<file path="src/rtl/prienc_pkg.sv">
// Shared types and helpers for the multi-match priority iterator.
package prienc_pkg;

    // Upper bound on vector width accepted by the width-parameterised helpers.
    localparam int unsigned MaxWidth = 1024;

    typedef enum logic [0:0] {
        StIdle,
        StScan
    } state_e;

    function automatic logic [MaxWidth-1:0] bit_reverse(input logic [MaxWidth-1:0] v,
                                                        input int unsigned          width);
        logic [MaxWidth-1:0] r;
        r = '0;
        for (int unsigned i = 0; i < MaxWidth; i++) begin
            if (i < width) r[i] = v[width-1-i];
        end
        return r;
    endfunction

    function automatic logic [MaxWidth-1:0] clear_mask(input int unsigned idx);
        logic [MaxWidth-1:0] m;
        m = '0;
        m[idx] = 1'b1;
        return m;
    endfunction

endpackage

</file>
<file path="src/rtl/prienc_iter_if.sv">
// Match-vector input and index-beat output handshakes of the priority iterator.
interface prienc_iter_if #(
    parameter int unsigned IN_WIDTH = 128
) ();
    localparam int unsigned OUT_WIDTH = $clog2(IN_WIDTH);

    logic                 in_valid;
    logic                 in_ready;
    logic [IN_WIDTH-1:0]  in_req;
    logic                 abort;
    logic                 out_valid;
    logic                 out_ready;
    logic [OUT_WIDTH-1:0] out_idx;
    logic                 out_last;
    logic                 out_none;

    modport master (
        output in_valid, in_req, abort, out_ready,
        input  in_ready, out_valid, out_idx, out_last, out_none
    );

    modport slave (
        input  in_valid, in_req, abort, out_ready,
        output in_ready, out_valid, out_idx, out_last, out_none
    );
endinterface

</file>
<file path="src/rtl/prienc_lsb.sv">
// Combinational encoder: index of the lowest set bit (0 when none set).
module prienc_lsb #(
    parameter int unsigned WIDTH = 128
) (
    input  logic [WIDTH-1:0]         req_i,
    output logic [$clog2(WIDTH)-1:0] idx_o
);
    localparam int unsigned IdxW = $clog2(WIDTH);

    always_comb begin
        idx_o = '0;
        for (int i = WIDTH - 1; i >= 0; i--) begin
            if (req_i[i]) idx_o = IdxW'(i);
        end
    end
endmodule

</file>
<file path="src/rtl/prienc_iter.sv">
// Multi-match priority iterator: accepts a match vector and emits each set-bit index
// one beat per cycle in priority order, flagging the last beat and all-zero vectors.
module prienc_iter
    import prienc_pkg::*;
#(
    parameter int unsigned IN_WIDTH  = 128,
    parameter bit          MSB_FIRST = 1'b0
) (
    input  logic         clk,
    input  logic         rst,
    prienc_iter_if.slave bus
);
    localparam int unsigned OUT_WIDTH = $clog2(IN_WIDTH);

    state_e               state_q, state_d;
    logic [IN_WIDTH-1:0]  pending_q, pending_d;
    logic                 zero_q, zero_d;

    logic [MaxWidth-1:0]  rev_full;
    logic [MaxWidth-1:0]  mask_full;
    logic [IN_WIDTH-1:0]  enc_in;
    logic [OUT_WIDTH-1:0] lsb_idx;
    logic [OUT_WIDTH-1:0] enc_idx;
    logic                 scan;
    logic                 last;
    logic                 fire;
    logic                 ready;

    // MSB-first reuses the LSB encoder on the reversed vector.
    always_comb begin
        rev_full = bit_reverse(MaxWidth'(pending_q), IN_WIDTH);
        enc_in   = MSB_FIRST ? rev_full[IN_WIDTH-1:0] : pending_q;
        enc_idx  = MSB_FIRST ? OUT_WIDTH'(IN_WIDTH - 1) - lsb_idx : lsb_idx;
    end

    prienc_lsb #(
        .WIDTH (IN_WIDTH)
    ) u_lsb (
        .req_i (enc_in),
        .idx_o (lsb_idx)
    );

    always_ff @(posedge clk) begin
        if (rst) begin
            state_q   <= StIdle;
            pending_q <= '0;
            zero_q    <= 1'b0;
        end else begin
            state_q   <= state_d;
            pending_q <= pending_d;
            zero_q    <= zero_d;
        end
    end

    always_comb begin
        state_d   = state_q;
        pending_d = pending_q;
        zero_d    = zero_q;
        mask_full = clear_mask(32'(bus.out_idx));
        if (bus.abort) begin
            state_d   = StIdle;
            pending_d = '0;
            zero_d    = 1'b0;
        end else if (bus.in_valid && ready) begin
            state_d   = StScan;
            pending_d = bus.in_req;
            zero_d    = (bus.in_req == '0);
        end else if (fire) begin
            if (last) begin
                state_d   = StIdle;
                pending_d = '0;
                zero_d    = 1'b0;
            end else begin
                pending_d = pending_q & ~mask_full[IN_WIDTH-1:0];
            end
        end
    end

    always_comb begin
        scan          = (state_q == StScan);
        last          = scan && (zero_q || ((pending_q & (pending_q - 1'b1)) == '0));
        fire          = scan && bus.out_ready;
        ready         = !bus.abort && (!scan || (fire && last));
        bus.in_ready  = ready;
        bus.out_valid = scan;
        bus.out_idx   = (scan && !zero_q) ? enc_idx : '0;
        bus.out_last  = last;
        bus.out_none  = scan && zero_q;
    end
endmodule

</file>
<file path="src/flat_wrapper.sv">
// flat-port wrapper written by rule: the top's interface ports become plain ports
module prienc_iter_flat import prienc_pkg::*;
#(
    parameter int unsigned IN_WIDTH  = 128,
    parameter bit          MSB_FIRST = 1'b0
)
  (clk, rst, bus_in_valid, bus_in_req, bus_abort, bus_out_ready, bus_in_ready, bus_out_valid, bus_out_idx, bus_out_last, bus_out_none);
  prienc_iter_if #(.IN_WIDTH(IN_WIDTH)) bus_i ();
  input  logic clk;
  input  logic rst;
  input wire logic [$bits(bus_i.in_valid)-1:0] bus_in_valid;
  input wire logic [$bits(bus_i.in_req)-1:0] bus_in_req;
  input wire logic [$bits(bus_i.abort)-1:0] bus_abort;
  input wire logic [$bits(bus_i.out_ready)-1:0] bus_out_ready;
  output wire logic [$bits(bus_i.in_ready)-1:0] bus_in_ready;
  output wire logic [$bits(bus_i.out_valid)-1:0] bus_out_valid;
  output wire logic [$bits(bus_i.out_idx)-1:0] bus_out_idx;
  output wire logic [$bits(bus_i.out_last)-1:0] bus_out_last;
  output wire logic [$bits(bus_i.out_none)-1:0] bus_out_none;
  assign bus_i.in_valid = bus_in_valid;
  assign bus_i.in_req = bus_in_req;
  assign bus_i.abort = bus_abort;
  assign bus_i.out_ready = bus_out_ready;
  assign bus_in_ready = bus_i.in_ready;
  assign bus_out_valid = bus_i.out_valid;
  assign bus_out_idx = bus_i.out_idx;
  assign bus_out_last = bus_i.out_last;
  assign bus_out_none = bus_i.out_none;
  prienc_iter #(.IN_WIDTH(IN_WIDTH), .MSB_FIRST(MSB_FIRST)) u_core (.clk(clk), .rst(rst), .bus(bus_i));
endmodule
</file>
<file path="config.mk">
export PLATFORM = ihp-sg13g2
export DESIGN_NAME = prienc_iter_flat
export DESIGN_NICKNAME = d
export VERILOG_FILES = /design/src/rtl/prienc_pkg.sv /design/src/rtl/prienc_iter_if.sv /design/src/rtl/prienc_lsb.sv /design/src/rtl/prienc_iter.sv /design/src/flat_wrapper.sv
export SDC_FILE = /design/constraint.sdc
export NUM_CORES = 1
export LEC_CHECK = 0
export BUFFER_PORTS_ARGS = -buffer_cell sg13g2_buf_2
export CAP_MARGIN = 15
export CORE_ASPECT_RATIO = 1.75
export CORE_MARGIN = 24
export CORE_UTILIZATION = 55
export CTS_CLUSTER_SIZE = 6
export DETAILED_ROUTE_END_ITERATION = 7
export PLACE_DENSITY = 0.79
export SETUP_SLACK_MARGIN = 0.15
export SYNTH_ARGS = -nofsm -noshare
export SYNTH_HDL_FRONTEND = slang
export SYNTH_SLANG_ARGS = --single-unit
export TNS_END_PERCENT = 1
</file>
<file path="constraint.sdc">
create_clock -name clk -period 2.6 [get_ports clk]
set_clock_uncertainty 0.1 [all_clocks]
set_input_delay 0.39 -clock clk [delete_from_list [all_inputs] [get_ports clk]]
set_output_delay 0.39 -clock clk [all_outputs]
set_load 0.005 [all_outputs]
</file>
==> results by group, run 1 <==
Clock tree
  • Clk buf depth: 3
  • CTS buffer count: 49
  • Clock Latency Late Sink: 370 ps
  • Clock root cell: buf_8
  • Clock-pin slew on the worst setup and hold paths: 30 ps
  • TritonCTS clock tree: done
  • CTS sink cnt: 130
  • CTS H-tree lvls: 5
  • Hold buffers post-CTS: 0

Floorplan
  • Starting Density: 0.564
  • Rows: 66
  • Tap cells: 0
  • Die Y: 304 microns
  • Num ports: 144
  • Core area: 36400 sq um
  • Area of the die: 58900 sq um
  • Die outline width: 194 microns

Setup path
  • Worst path most repeated cell: buf_2
  • Critical path fanouts, max: 8
  • Worst Path Arrival: 2740 ps
  • Worst setup SP type: flop
  • Cell breakdown of the critical path: nor4_2 > buf_2 > nand4_1 > buf_4 > buf_8 > or2_1 > or4_1 > a22oi_1 > nand4_1 > or4_1 > buf_2 > nor4_2 > buf_2 > or2_1 > buf_2
  • Worst endpoint required time: 2110 ps
  • Crit Path Class: flop to primary output
  • Cell family with most CP delay: simple AND/OR/NAND/NOR gates
  • CP endpoint kind: primary output
  • Critical path depth in cells: 15
  • Slowest stage delay, CP: 280 ps
  • Worst reg2reg path depth: 24
  • Crit-path slowest cell: or4_1
  • WP buf/inv: 6

Logic synthesis
  • Sequential fraction of the synthesis area: 0.310
  • Area contributors post-synth: dfrbpq_1, o21ai_1, a21oi_1
  • Post-synthesis xor/xnor area fraction: 0
  • Dominant cell type by area after synthesis: dfrbpq_1
  • Syn Area/Cell: 12.3 sq um
  • Yosys reg bits: 130
  • Yosys warns: 1
  • Compound-Gate Fraction of Synth Area: 0.207
  • Synth Instances: 1673
  • Area share of and/or/nand/nor cells after synthesis: 0.342
  • Synth unique cells: 32
  • Post-synthesis mux area share: 0.000884
  • Main combinational cell family by area after synthesis: simple AND/OR/NAND/NOR gates
  • Syn Std Cell Area: 20500 sq um
  • Share of the synthesized area in the top cell type: 0.310

GRT
  • Total grt overflow: 0
  • Total GRT Usage: 0.150
  • First-pass GRT wire length: 99100 microns
  • Largest net degree at the start of global routing: 17
  • Initial antenna violation count: 0
  • Vias in the first global route: 13854

Power
  • Int Pwr: 5.12 mW
  • VDD IR-drop max: 11500 uV
  • Clk pwr share: 0.389
  • Switching Fraction: 0.232
  • Psw: 1.55 mW
  • P per Cell Area: 253 nW/um^2
  • Seq pwr share: 0.423
  • Logic pwr share: 0.188
  • Leakage power: 789 nW

Place
  • Setup WS pre-CTS: -375 ps
  • Post-DP HPWL: 55100 microns
  • PortBufs: 143
  • DP Cell Count: 2106
  • Placer congestion estimate: 0.640

Run status
  • Status: finished with violations
  • Failing checks: max-fanout violations, negative setup slack

STA
  • Period minus WS final: 3230 ps
  • Tcrit/Tclk final: 1.24
  • Final Hold Violating Endpoints: 0
  • Max-fanout violation count: 1
  • Worst Max-Slew Pin Slew: 477 ps
  • RSZ-0062 raised after global routing: yes
  • Fmax: 309 MHz
  • Slew headroom: 0.810
  • Slew Limit Fails: 0
  • Post-route setup slack: -631 ps
  • # setup viols final: 132

Hold path
  • Worst hold stages: 3
  • HP Class: input port to flop

Layout
  • Nets: 2322
  • Layout fillers: 1810
  • Area grow syn2layout: 28.2%
  • Share of layout cells above drive strength 1: 0.165
  • N_diodes: 0
  • Final std cells w/o fill: 2189
  • Commonest cells after routing, fill and taps aside: buf_1, buf_2, o21ai_1
  • Commonest non-fill, non-tap cell in the layout: buf_1

Route
  • Via density: 6.86
  • Starting DRT DRC Count: 1666
  • Post-route ant nets: 0
  • Routed length per instance: 30.9 microns
  • Routed wire length: 67600 microns
  • Pre-antenna DRT Iters: 5
  • # DRC: 0
  • Vias: 15013

Flow run
  • Maxcap violations: 0
==> registers in the layout, summed over array words and instances, names as in the netlist <==
signal                flops
u_core.zero_q             1
u_core.enc_in           128
u_core.bus.out_valid      1
==> power by group through the flow <==
stage | logic, mW | clock network, mW | registers, mW
2_1_floorplan | 0.658 | 0 | 2.82
3_3_place_gp | 1.12 | 0 | 2.83
4_1_cts | 1.19 | 2.60 | 2.82
3_5_place_dp | 1.14 | 0 | 2.84
5_1_grt | 1.33 | 2.70 | 2.82
6_report | 1.25 | 2.59 | 2.82
==> what timing repair did <==
| action | 4_1_cts | 5_1_grt |
|---|---|---|
| setup buffers | 28 | 4 |
| endpoints found under the hold margin | 0 | 0 |
| endpoints found under the setup margin | 138 | 139 |
| gates resized for setup | 45 | 26 |
| pin swaps | 38 | 20 |
==> per-stage QoR <==
step | total power [mW] | area (sq um) | setup TNS, ps | hold WS (ps) | utilization
3_5_place_dp | 3.98 | 24200 | -37230 | 242 | 0.664
6_report | 6.66 | 26300 | -52240 | 96.4 | 0.723
3_3_place_gp | 3.96 | 24200 | -33470 | 239 | 0.664
4_1_cts | 6.61 | 26100 | -39260 | 52.3 | 0.718
2_1_floorplan | 3.48 | 21500 | 0 | 193 | -
5_1_grt | 6.86 | 26300 | -64870 | 68.3 | 0.723
==> cell usage after synthesis (all sizes together) <==
library cell / instances
a21o: 19
a21oi: 135
a221oi: 23
a22oi: 61
and2: 55
and3: 4
and4: 3
buf: 208
dfrbpq: 130
inv: 171
mux2: 1
nand2: 104
nand2b: 45
nand3: 68
nand3b: 11
nand4: 107
nor2: 89
nor2b: 18
nor3: 50
nor4: 99
o21ai: 197
or2: 41
or3: 18
or4: 15
tiehi: 1
==> path summary, 6_finish.rpt <==
check | start | end | slack [ps]
max reg2reg | u_core.enc_in[58]$_SDFFE_PP0P_ | u_core.enc_in[76]$_SDFFE_PP0P_ | -600
min | bus_in_req[79] | u_core.enc_in[79]$_SDFFE_PP0P_ | 100
min reg2reg | u_core.zero_q$_SDFFE_PP0P_ | u_core.zero_q$_SDFFE_PP0P_ | 260
max | u_core.enc_in[58]$_SDFFE_PP0P_ | bus_out_last | -630
==> area by class of cell <==
cell class | count | area [sq um] | area share
clock buffers | 49 | 1500 | 0.0572
clock inverters | 2 | 10.9 | 0.000414
inverters | 171 | 936 | 0.0356
multi-input cells | 1163 | 11500 | 0.439
flip-flops and latches | 130 | 6380 | 0.242
tie cells | 130 | 943 | 0.0359
repair buffers | 544 | 5000 | 0.190
==> kinds of logic (layout without fill, tap and decap cells) <==
group / count (synthesis) / after routing
compound gates: 435 / 435
buf+inv: 379 / 766
flops: 130 / 130
mux: 1 / 1
other cells: 1 / 130
simple gates: 727 / 727
==> worst min-delay path, delay by kind of cell <==
family | cells | cell delay (ps)
AOI/OAI and AO/OA | 1 | 50
buffers and inverters | 2 | 90
==> layer usage <==
| layer | routed length [microns] | part of all wire | vias up | global-route usage |
|---|---|---|---|---|
| Metal5 | 204 | 0.0030 | - | 0 |
| Metal4 | 13500 | 0.20 | 51 | 0.0563 |
| Metal2 | 28900 | 0.43 | 6657 | 0.368 |
| Metal3 | 25000 | 0.37 | 1436 | 0.196 |
| Metal1 | - | - | 6869 | - |
(Power assumes the default switching activity.)
==> run 2, diff against run 1 <==
--- a/config.mk
+++ b/config.mk
@@ -8,7 +8,6 @@
 export BUFFER_PORTS_ARGS = -buffer_cell sg13g2_buf_2
 export CAP_MARGIN = 15
 export CORE_ASPECT_RATIO = 1.75
-export CORE_MARGIN = 24
 export CORE_UTILIZATION = 55
 export CTS_CLUSTER_SIZE = 6
 export DETAILED_ROUTE_END_ITERATION = 7
==> run 2 against run 1 <==
  * Final cell count shrank 0.37%
  * Via count shrank 0.27%
  * Non-clock buffer count shrank 8
  * Clock-buffer cell count is the same
  * Largest power group unchanged
  * The run still ends with max-fanout violations, negative setup slack unresolved
  * Register-to-register slack gained 370 ps
  * Sequential share of layout area grew 0.14 points
  * Routed wire length shrank 2.6%
  * Utilization shrank 1.3 points
==> results by group, run 2 (synthesized netlist as in run 1, its figures left out) <==
STA
  • Period minus WS final: 3180 ps (was 3230 ps)
  • Final Hold Violating Endpoints: 0 (unchanged)
  • Hold_ws: 95.0 ps (was 96.4 ps)
  • # setup viols final: 131 (was 132)
  • Slew Limit Fails: 0 (unchanged)
  • Worst Max-Slew Pin Slew: 430 ps (was 477 ps)
  • RSZ-0062 raised after global routing: yes (unchanged)
  • Fmax: 315 MHz (was 309 MHz)
  • Post-route setup slack: -577 ps (was -631 ps)
  • Max-fanout violation count: 1 (unchanged)
  • Tcrit/Tclk final: 1.22 (was 1.24)
  • Slew headroom: 0.829 (was 0.810)

Layout
  • Nets: 2314 (was 2322)
  • Layout fillers: 1855 (was 1810)
  • Commonest cells after routing, fill and taps aside: buf_1, o21ai_1, buf_2 (was buf_1, buf_2, o21ai_1)
  • Commonest non-fill, non-tap cell in the layout: buf_1 (unchanged)
  • Area grow syn2layout: 27.4% (was 28.2%)
  • N_diodes: 0 (unchanged)
  • Core Util, Final: 0.710 (was 0.723)
  • Max reg flops: 128 (unchanged)
  • Share of layout cells above drive strength 1: 0.158 (was 0.165)
  • Final std cells w/o fill: 2181 (was 2189)

Route
  • Via density: 6.86 (about the same)
  • Routed wire length: 65800 microns (was 67600 microns)
  • Pre-antenna DRT Iters: 5 (unchanged)
  • # DRC: 0 (unchanged)
  • Metal4 WL: 13300 microns (was 13500 microns)
  • Metal2 wire length: 28400 microns (was 28900 microns)
  • Starting DRT DRC Count: 1766 (was 1666)
  • Vias: 14972 (was 15013)
  • Highest routed metal layer: Metal5 (unchanged)
  • Metal3 routed WL: 23900 microns (was 25000 microns)
  • Routed length per instance: 30.2 microns (was 30.9 microns)
  • Post-route ant nets: 0 (unchanged)

Setup path
  • Worst Path Arrival: 2690 ps (was 2740 ps)
  • Worst reg2reg path depth: 16 (was 24)
  • Crit Path Class: flop to primary output (unchanged)
  • Critical Path Source: u_core.enc_in[41]$_SDFFE_PP0P_ (was u_core.enc_in[58]$_SDFFE_PP0P_)
  • CP endpoint kind: primary output (unchanged)
  • Reg2reg start: u_core.enc_in[41]$_SDFFE_PP0P_ (was u_core.enc_in[58]$_SDFFE_PP0P_)
  • RR Endpoint: u_core.enc_in[107]$_SDFFE_PP0P_ (was u_core.enc_in[76]$_SDFFE_PP0P_)
  • R2R Setup Slk: -230 ps (was -600 ps)
  • Worst endpoint required time: 2110 ps (about the same)
  • Worst setup SP type: flop (unchanged)
  • Critical path fanouts, max: 6 (was 8)

Clock tree
  • Clock root cell: buf_8 (unchanged)
  • CTS sink cnt: 130 (unchanged)
  • CTS H-tree lvls: 5 (unchanged)
  • TritonCTS clock tree: done (unchanged)
  • Clock Latency Late Sink: 380 ps (was 370 ps)
  • CTS buffer count: 49 (unchanged)
  • Clk buf depth: 3 (unchanged)
  • Clock-pin slew on the worst setup and hold paths: 30 ps (about the same)

Floorplan
  • Core area: 36800 sq um (was 36400 sq um)
  • Num ports: 144 (unchanged)
  • Area of the die: 52600 sq um (was 58900 sq um)
  • Starting Density: 0.557 (was 0.564)
  • Die outline width: 181 microns (was 194 microns)
  • Tap cells: 0 (unchanged)
  • Rows: 67 (was 66)
  • Die Y: 291 microns (was 304 microns)

Power
  • Int Pwr: 5.12 mW (about the same)
  • P per Cell Area: 254 nW/um^2 (was 253 nW/um^2)
  • VDD IR-drop max: 7980 uV (was 11500 uV)
  • Logic pwr share: 0.188 (about the same)
  • Switching Fraction: 0.231 (was 0.232)
  • Seq pwr share: 0.424 (was 0.423)
  • Total chip power: 6.65 mW (was 6.66 mW)
  • Clk pwr share: 0.388 (was 0.389)
  • Psw: 1.53 mW (was 1.55 mW)
  • Leakage power: 824 nW (was 789 nW)

GRT
  • Initial antenna violation count: 0 (unchanged)
  • Total grt overflow: 0 (unchanged)
  • Largest net degree at the start of global routing: 17 (unchanged)
  • First-pass GRT wire length: 96700 microns (was 99100 microns)
  • Vias in the first global route: 13534 (was 13854)
  • Total GRT Usage: 0.164 (was 0.150)

Place
  • Post-DP HPWL: 54100 microns (was 55100 microns)
  • DP Cell Count: 2101 (was 2106)
  • Setup WS pre-CTS: -407 ps (was -375 ps)
  • PortBufs: 143 (unchanged)
  • Placer congestion estimate: 0.630 (was 0.640)

Run status
  • Failing checks: max-fanout violations, negative setup slack (unchanged)
  • Status: finished with violations (unchanged)

Hold path
  • Worst hold stages: 3 (unchanged)
  • HP Class: input port to flop (unchanged)
  • Hold path endpoint: u_core.enc_in[126]$_SDFFE_PP0P_ (was u_core.enc_in[79]$_SDFFE_PP0P_)
  • Hold_sp: bus_in_req[126] (was bus_in_req[79])

Flow run
  • Maxcap violations: 0 (unchanged)
-- run 2: cell types whose count changed in the layout (fill, tap and decap cells not counted), moves of 2 or more --
cell / before / now
nand2_2: 4 / 2
a21oi_1: 132 / 134
buf_8: 54 / 58
buf_2: 198 / 191
a21oi_2: 3 / 1
nand2_1: 100 / 102
nor4_2: 34 / 28
buf_4: 37 / 34
nor4_1: 65 / 71
-- run 2: critical path, cell delays in order, from the launching register on --
cell and delay, ps:
dfrbpq_2 180, nor4_2 200, nand4_1 200, buf_4 140
buf_8 80, buf_1 70, buf_1 80, nor4_1 150
a21oi_1 160, a221oi_1 170, nand4_1 180, or2_1 160
buf_2 90, nor4_2 170, buf_2 130, or2_1 80
buf_2 70
-- run 2: area by class of cell --
cell class	count	area [sq um]	area share
multi-input cells	1163	11500	0.438
clock buffers	49	1500	0.0575
tie cells	130	943	0.0361
inverters	171	933	0.0357
repair buffers	536	4930	0.188
flip-flops and latches	130	6380	0.244
clock inverters	2	10.9	0.000416
-- run 2: power by group through the flow --
stage	clock network (mW)	registers (mW)	logic, mW
final	2.58	2.82	1.25
after global routing	2.70	2.82	1.33
after CTS	2.60	2.82	1.16
after detailed placement	0	2.84	1.13
after global placement	0	2.83	1.12
after floorplan	0	2.82	0.658
-- run 2: worst max path at each step --
| stage | to | cells after the start | slack [ps] |
|---|---|---|---|
| floorplan | u_core.enc_in[26]$_SDFFE_PP0P_ | 16 | 50 |
| finish | bus_out_last | 16 | -580 |
| CTS | bus_in_ready | 13 | -510 |
| detailed placement | bus_out_last | 12 | -410 |
| global route | bus_out_last | 14 | -710 |
| global placement | bus_out_last | 13 | -370 |
-- run 2: metrics by stage --
step | area, sq um | setup TNS (ps)
detailed placement | 24100 | -19480
finish | 26200 | -21890
floorplan | 21500 | 0
global route | 26200 | -33890
global placement | 24100 | -15390
CTS | 25900 | -12470
-- run 2: repair_timing --
| item | in CTS | in global routing |
|---|---|---|
| hold buffers | 0 | 0 |
| endpoints found under the setup margin | 136 | 139 |
| resized for setup | 17 | 33 |
| pin swaps | 18 | 21 |
| setup buffers | 17 | 12 |
-- run 2: routing by layer --
layer,vias up,GRT usage
Metal5,-,0.000266
Metal4,49,0.0628
Metal3,1415,0.205
Metal2,6659,0.421
Metal1,6849,-
==> run 3, diff against run 2 <==
--- a/config.mk
+++ b/config.mk
@@ -5,13 +5,14 @@
 export SDC_FILE = /design/constraint.sdc
 export NUM_CORES = 1
 export LEC_CHECK = 0
+export ABC_AREA = 1
 export BUFFER_PORTS_ARGS = -buffer_cell sg13g2_buf_2
 export CAP_MARGIN = 15
 export CORE_ASPECT_RATIO = 1.75
-export CORE_UTILIZATION = 55
+export CORE_UTILIZATION = 56
 export CTS_CLUSTER_SIZE = 6
 export DETAILED_ROUTE_END_ITERATION = 7
-export PLACE_DENSITY = 0.79
+export PLACE_DENSITY = 0.8
 export SETUP_SLACK_MARGIN = 0.15
 export SYNTH_ARGS = -nofsm -noshare
 export SYNTH_HDL_FRONTEND = slang
==> run 3 against run 2 <==
  * The flow still finishes with violations (max-fanout violations, negative setup slack)
  * Clock-buffer cell count increased by 1
  * Final cell count increased by 15%
  * Routed wire length increased by 1.7%
  * Synthesized area increased by 8.0%
  * Power increased by 3.2%
  * Setup slack got worse by 3300 ps
  * Non-clock buffer count increased by 211
  * Sequential cell count unchanged
  * Hold slack improved by 38 ps
  * Critical endpoint is now bus_out_idx[0]
  * Largest cell class unchanged
==> results by group, run 3 <==
Logic synthesis
  • Area contributors post-synth: dfrbpq_1, nand2_2, nor2_1 (was dfrbpq_1, o21ai_1, a21oi_1)
  • Prevailing post-synth register cell: dfrbpq_1 (unchanged)
  • Sequential fraction of the synthesis area: 0.287 (was 0.310)
  • Yosys reg bits: 130 (unchanged)
  • Dominant cell type by area after synthesis: dfrbpq_1 (unchanged)
  • Top-count cell post-synth: nor2_1 (was o21ai_1)
  • Share of the synthesized area in the top cell type: 0.287 (was 0.310)
  • Syn Area/Cell: 13.1 sq um (was 12.3 sq um)
  • Synth unique cells: 33 (was 32)
  • Syn Std Cell Area: 22200 sq um (was 20500 sq um)
  • Synth Instances: 1687 (was 1673)
  • Yosys warns: 1 (unchanged)
  • Commonest cells in the synthesized netlist: nor2_1, nand2_2, nand2_1 (was o21ai_1, inv_1, buf_1)

Route
  • Metal3 routed WL: 22000 microns (was 23900 microns)
  • Metal2 wire length: 32500 microns (was 28400 microns)
  • Routed wire length: 66900 microns (was 65800 microns)
  • Via density: 6.33 (was 6.86)
  • # DRC: 0 (unchanged)
  • Post-route ant nets: 0 (unchanged)
  • Starting DRT DRC Count: 1737 (was 1766)
  • Pre-antenna DRT Iters: 7 (was 5)
  • Metal4 WL: 12300 microns (was 13300 microns)
  • Vias: 15907 (was 14972)
  • Routed length per instance: 26.6 microns (was 30.2 microns)

Floorplan
  • Tap cells: 0 (unchanged)
  • Rows: 69 (was 67)
  • Die Y: 298 microns (was 291 microns)
  • Die outline width: 185 microns (was 181 microns)
  • Starting Density: 0.568 (was 0.557)
  • Core area: 39100 sq um (was 36800 sq um)
  • Num ports: 144 (unchanged)
  • Area of the die: 55300 sq um (was 52600 sq um)

STA
  • Slew headroom: 0.839 (was 0.829)
  • Post-route setup slack: -3860 ps (was -577 ps)
  • Max-fanout violation count: 1 (unchanged)
  • Tcrit/Tclk final: 2.48 (was 1.22)
  • Period minus WS final: 6460 ps (was 3180 ps)
  • Worst Max-Slew Pin Slew: 404 ps (was 430 ps)
  • Final Hold Violating Endpoints: 0 (unchanged)
  • Hold_ws: 133 ps (was 95.0 ps)
  • # setup viols final: 136 (was 131)
  • RSZ-0062 raised after global routing: yes (unchanged)
  • Fmax: 155 MHz (was 315 MHz)
  • Slew Limit Fails: 0 (unchanged)

Hold path
  • Worst hold stages: 3 (unchanged)
  • HP Class: input port to flop (unchanged)

GRT
  • First-pass GRT wire length: 101000 microns (was 96700 microns)
  • Initial antenna violation count: 0 (unchanged)
  • Vias in the first global route: 14506 (was 13534)
  • Largest net degree at the start of global routing: 17 (unchanged)
  • Total grt overflow: 0 (unchanged)
  • Total GRT Usage: 0.160 (was 0.164)

Layout
  • Final std cells w/o fill: 2514 (was 2181)
  • Max reg flops: 128 (unchanged)
  • Share of layout cells above drive strength 1: 0.289 (was 0.158)
  • Register area: 6380 sq um (about the same)
  • Commonest non-fill, non-tap cell in the layout: buf_1 (unchanged)
  • Layout fillers: 1762 (was 1855)
  • Core Util, Final: 0.769 (was 0.710)
  • Multi-input gate area: 12400 sq um (was 11500 sq um)
  • Commonest cells after routing, fill and taps aside: buf_1, nand2_2, nor2_1 (was buf_1, o21ai_1, buf_2)
  • Nets: 2646 (was 2314)
  • Area grow syn2layout: 35.4% (was 27.4%)
  • N_diodes: 0 (unchanged)
  • Final Instance Area: 30000 sq um (was 26200 sq um)

Clock tree
  • CTS buffer count: 49 (unchanged)
  • TritonCTS clock tree: done (unchanged)
  • Clock-pin slew on the worst setup and hold paths: 20 ps (was 30 ps)
  • CTS sink cnt: 130 (unchanged)
  • CTS H-tree lvls: 5 (unchanged)
  • Clock root cell: buf_8 (unchanged)
  • Clock Latency Late Sink: 380 ps (about the same)
  • Clk buf depth: 3 (unchanged)

Power
  • VDD IR-drop max: 7360 uV (was 7980 uV)
  • P per Cell Area: 229 nW/um^2 (was 254 nW/um^2)
  • Total chip power: 6.86 mW (was 6.65 mW)
  • Leakage power: 794 nW (was 824 nW)

Setup path
  • Crit Path Class: flop to primary output (unchanged)
  • Worst path most repeated cell: nand2_2 (was buf_2)
  • Worst endpoint required time: 2110 ps (about the same)
  • Worst setup SP type: flop (unchanged)
  • CP endpoint kind: primary output (unchanged)
  • Critical path fanouts, max: 2 (was 6)
  • Worst reg2reg path depth: 134 (was 16)
  • Worst Path Arrival: 5970 ps (was 2690 ps)
  • Slowest stage delay, CP: 240 ps (was 200 ps)
  • Crit-path slowest cell: dfrbpq_2 (was nor4_2)

Place
  • PortBufs: 143 (unchanged)
  • Post-DP HPWL: 54600 microns (was 54100 microns)
  • Placer congestion estimate: 0.548 (was 0.630)
  • DP Cell Count: 2456 (was 2101)
  • Placed inst area: 27900 sq um (was 24100 sq um)

Run status
  • Status: finished with violations (unchanged)
  • Failing checks: max-fanout violations, negative setup slack (unchanged)

Flow run
  • Maxcap violations: 0 (unchanged)
==> run 3: changes by cell type in the layout (fill, tap and decap cells not counted), sizes merged, moves of 39 or more <==
cell / previous run / this run
nor2: 89 / 231
o21ai: 197 / 40
buf: 585 / 797
or2: 41 / 0
a22oi: 61 / 133
nand2: 104 / 347
and2: 55 / 6
nor4: 99 / 60
nand3: 68 / 138
==> run 3: cell families (layout without fill, tap and decap cells) <==
| logic type | after synthesis | count (layout) | share of synthesized area |
|---|---|---|---|
| other cells | 1 | 130 | 0.000327 |
| flops | 130 | 130 | 0.287 |
| simple gates | 913 | 913 | 0.372 |
| buf+inv | 289 | 987 | 0.168 |
| compound gates | 354 | 354 | 0.172 |
==> run 3: critical path: cells and delay by family (launching register included) <==
family        cells  cell delay, ps
flops             1             240
buf+inv           4             230
simple gates    126            5040
==> run 3: stage by stage <==
stage / setup TNS, ps / setup slack, ps
2_1_floorplan: -362320 / -3020
3_3_place_gp: -411220 / -3240
3_5_place_dp: -431020 / -3400
4_1_cts: -446780 / -3790
5_1_grt: -521770 / -4270
6_report: -468620 / -3860
==> run 3: worst paths after layout <==
kind / from / endpoint / slack (ps)
setup reg to reg: u_core.enc_in[125]$_SDFFE_PP0P_ / u_core.enc_in[66]$_SDFFE_PP0P_ / -3730
setup / recovery: u_core.enc_in[125]$_SDFFE_PP0P_ / bus_out_idx[0] / -3860
hold / removal: bus_in_req[0] / u_core.enc_in[0]$_SDFFE_PP0P_ / 130
hold reg to reg: u_core.zero_q$_SDFFE_PP0P_ / u_core.zero_q$_SDFFE_PP0P_ / 250
==> run 3: report_power, final <==
| group | internal, mW | switching [mW] |
|---|---|---|
| sequential | 2.76 | 0.0250 |
| combinational | 0.651 | 0.805 |
| clock | 1.83 | 0.787 |
| total | 5.25 | 1.62 |
==> run 3: timing repair <==
item | in CTS | in global routing
hold buffers | 0 | 0
resized for setup | 61 | 45
setup endpoints to repair | 139 | 139
setup buffers | 4 | 2
pin swaps | 0 | 3
==> run 3: routing by layer <==
layer / GRT usage / part of all wire
Metal5: 0 / 0.0017
Metal4: 0.0441 / 0.18
Metal2: 0.439 / 0.49
Metal3: 0.187 / 0.33
==> run 3: layout make-up <==
class                   count  share of cell area
flip-flops and latches    130               0.213
repair buffers            747               0.234
clock inverters             2            0.000363
clock buffers              50              0.0503
inverters                 188              0.0597
multi-input cells        1267               0.412
tie cells                 130              0.0314
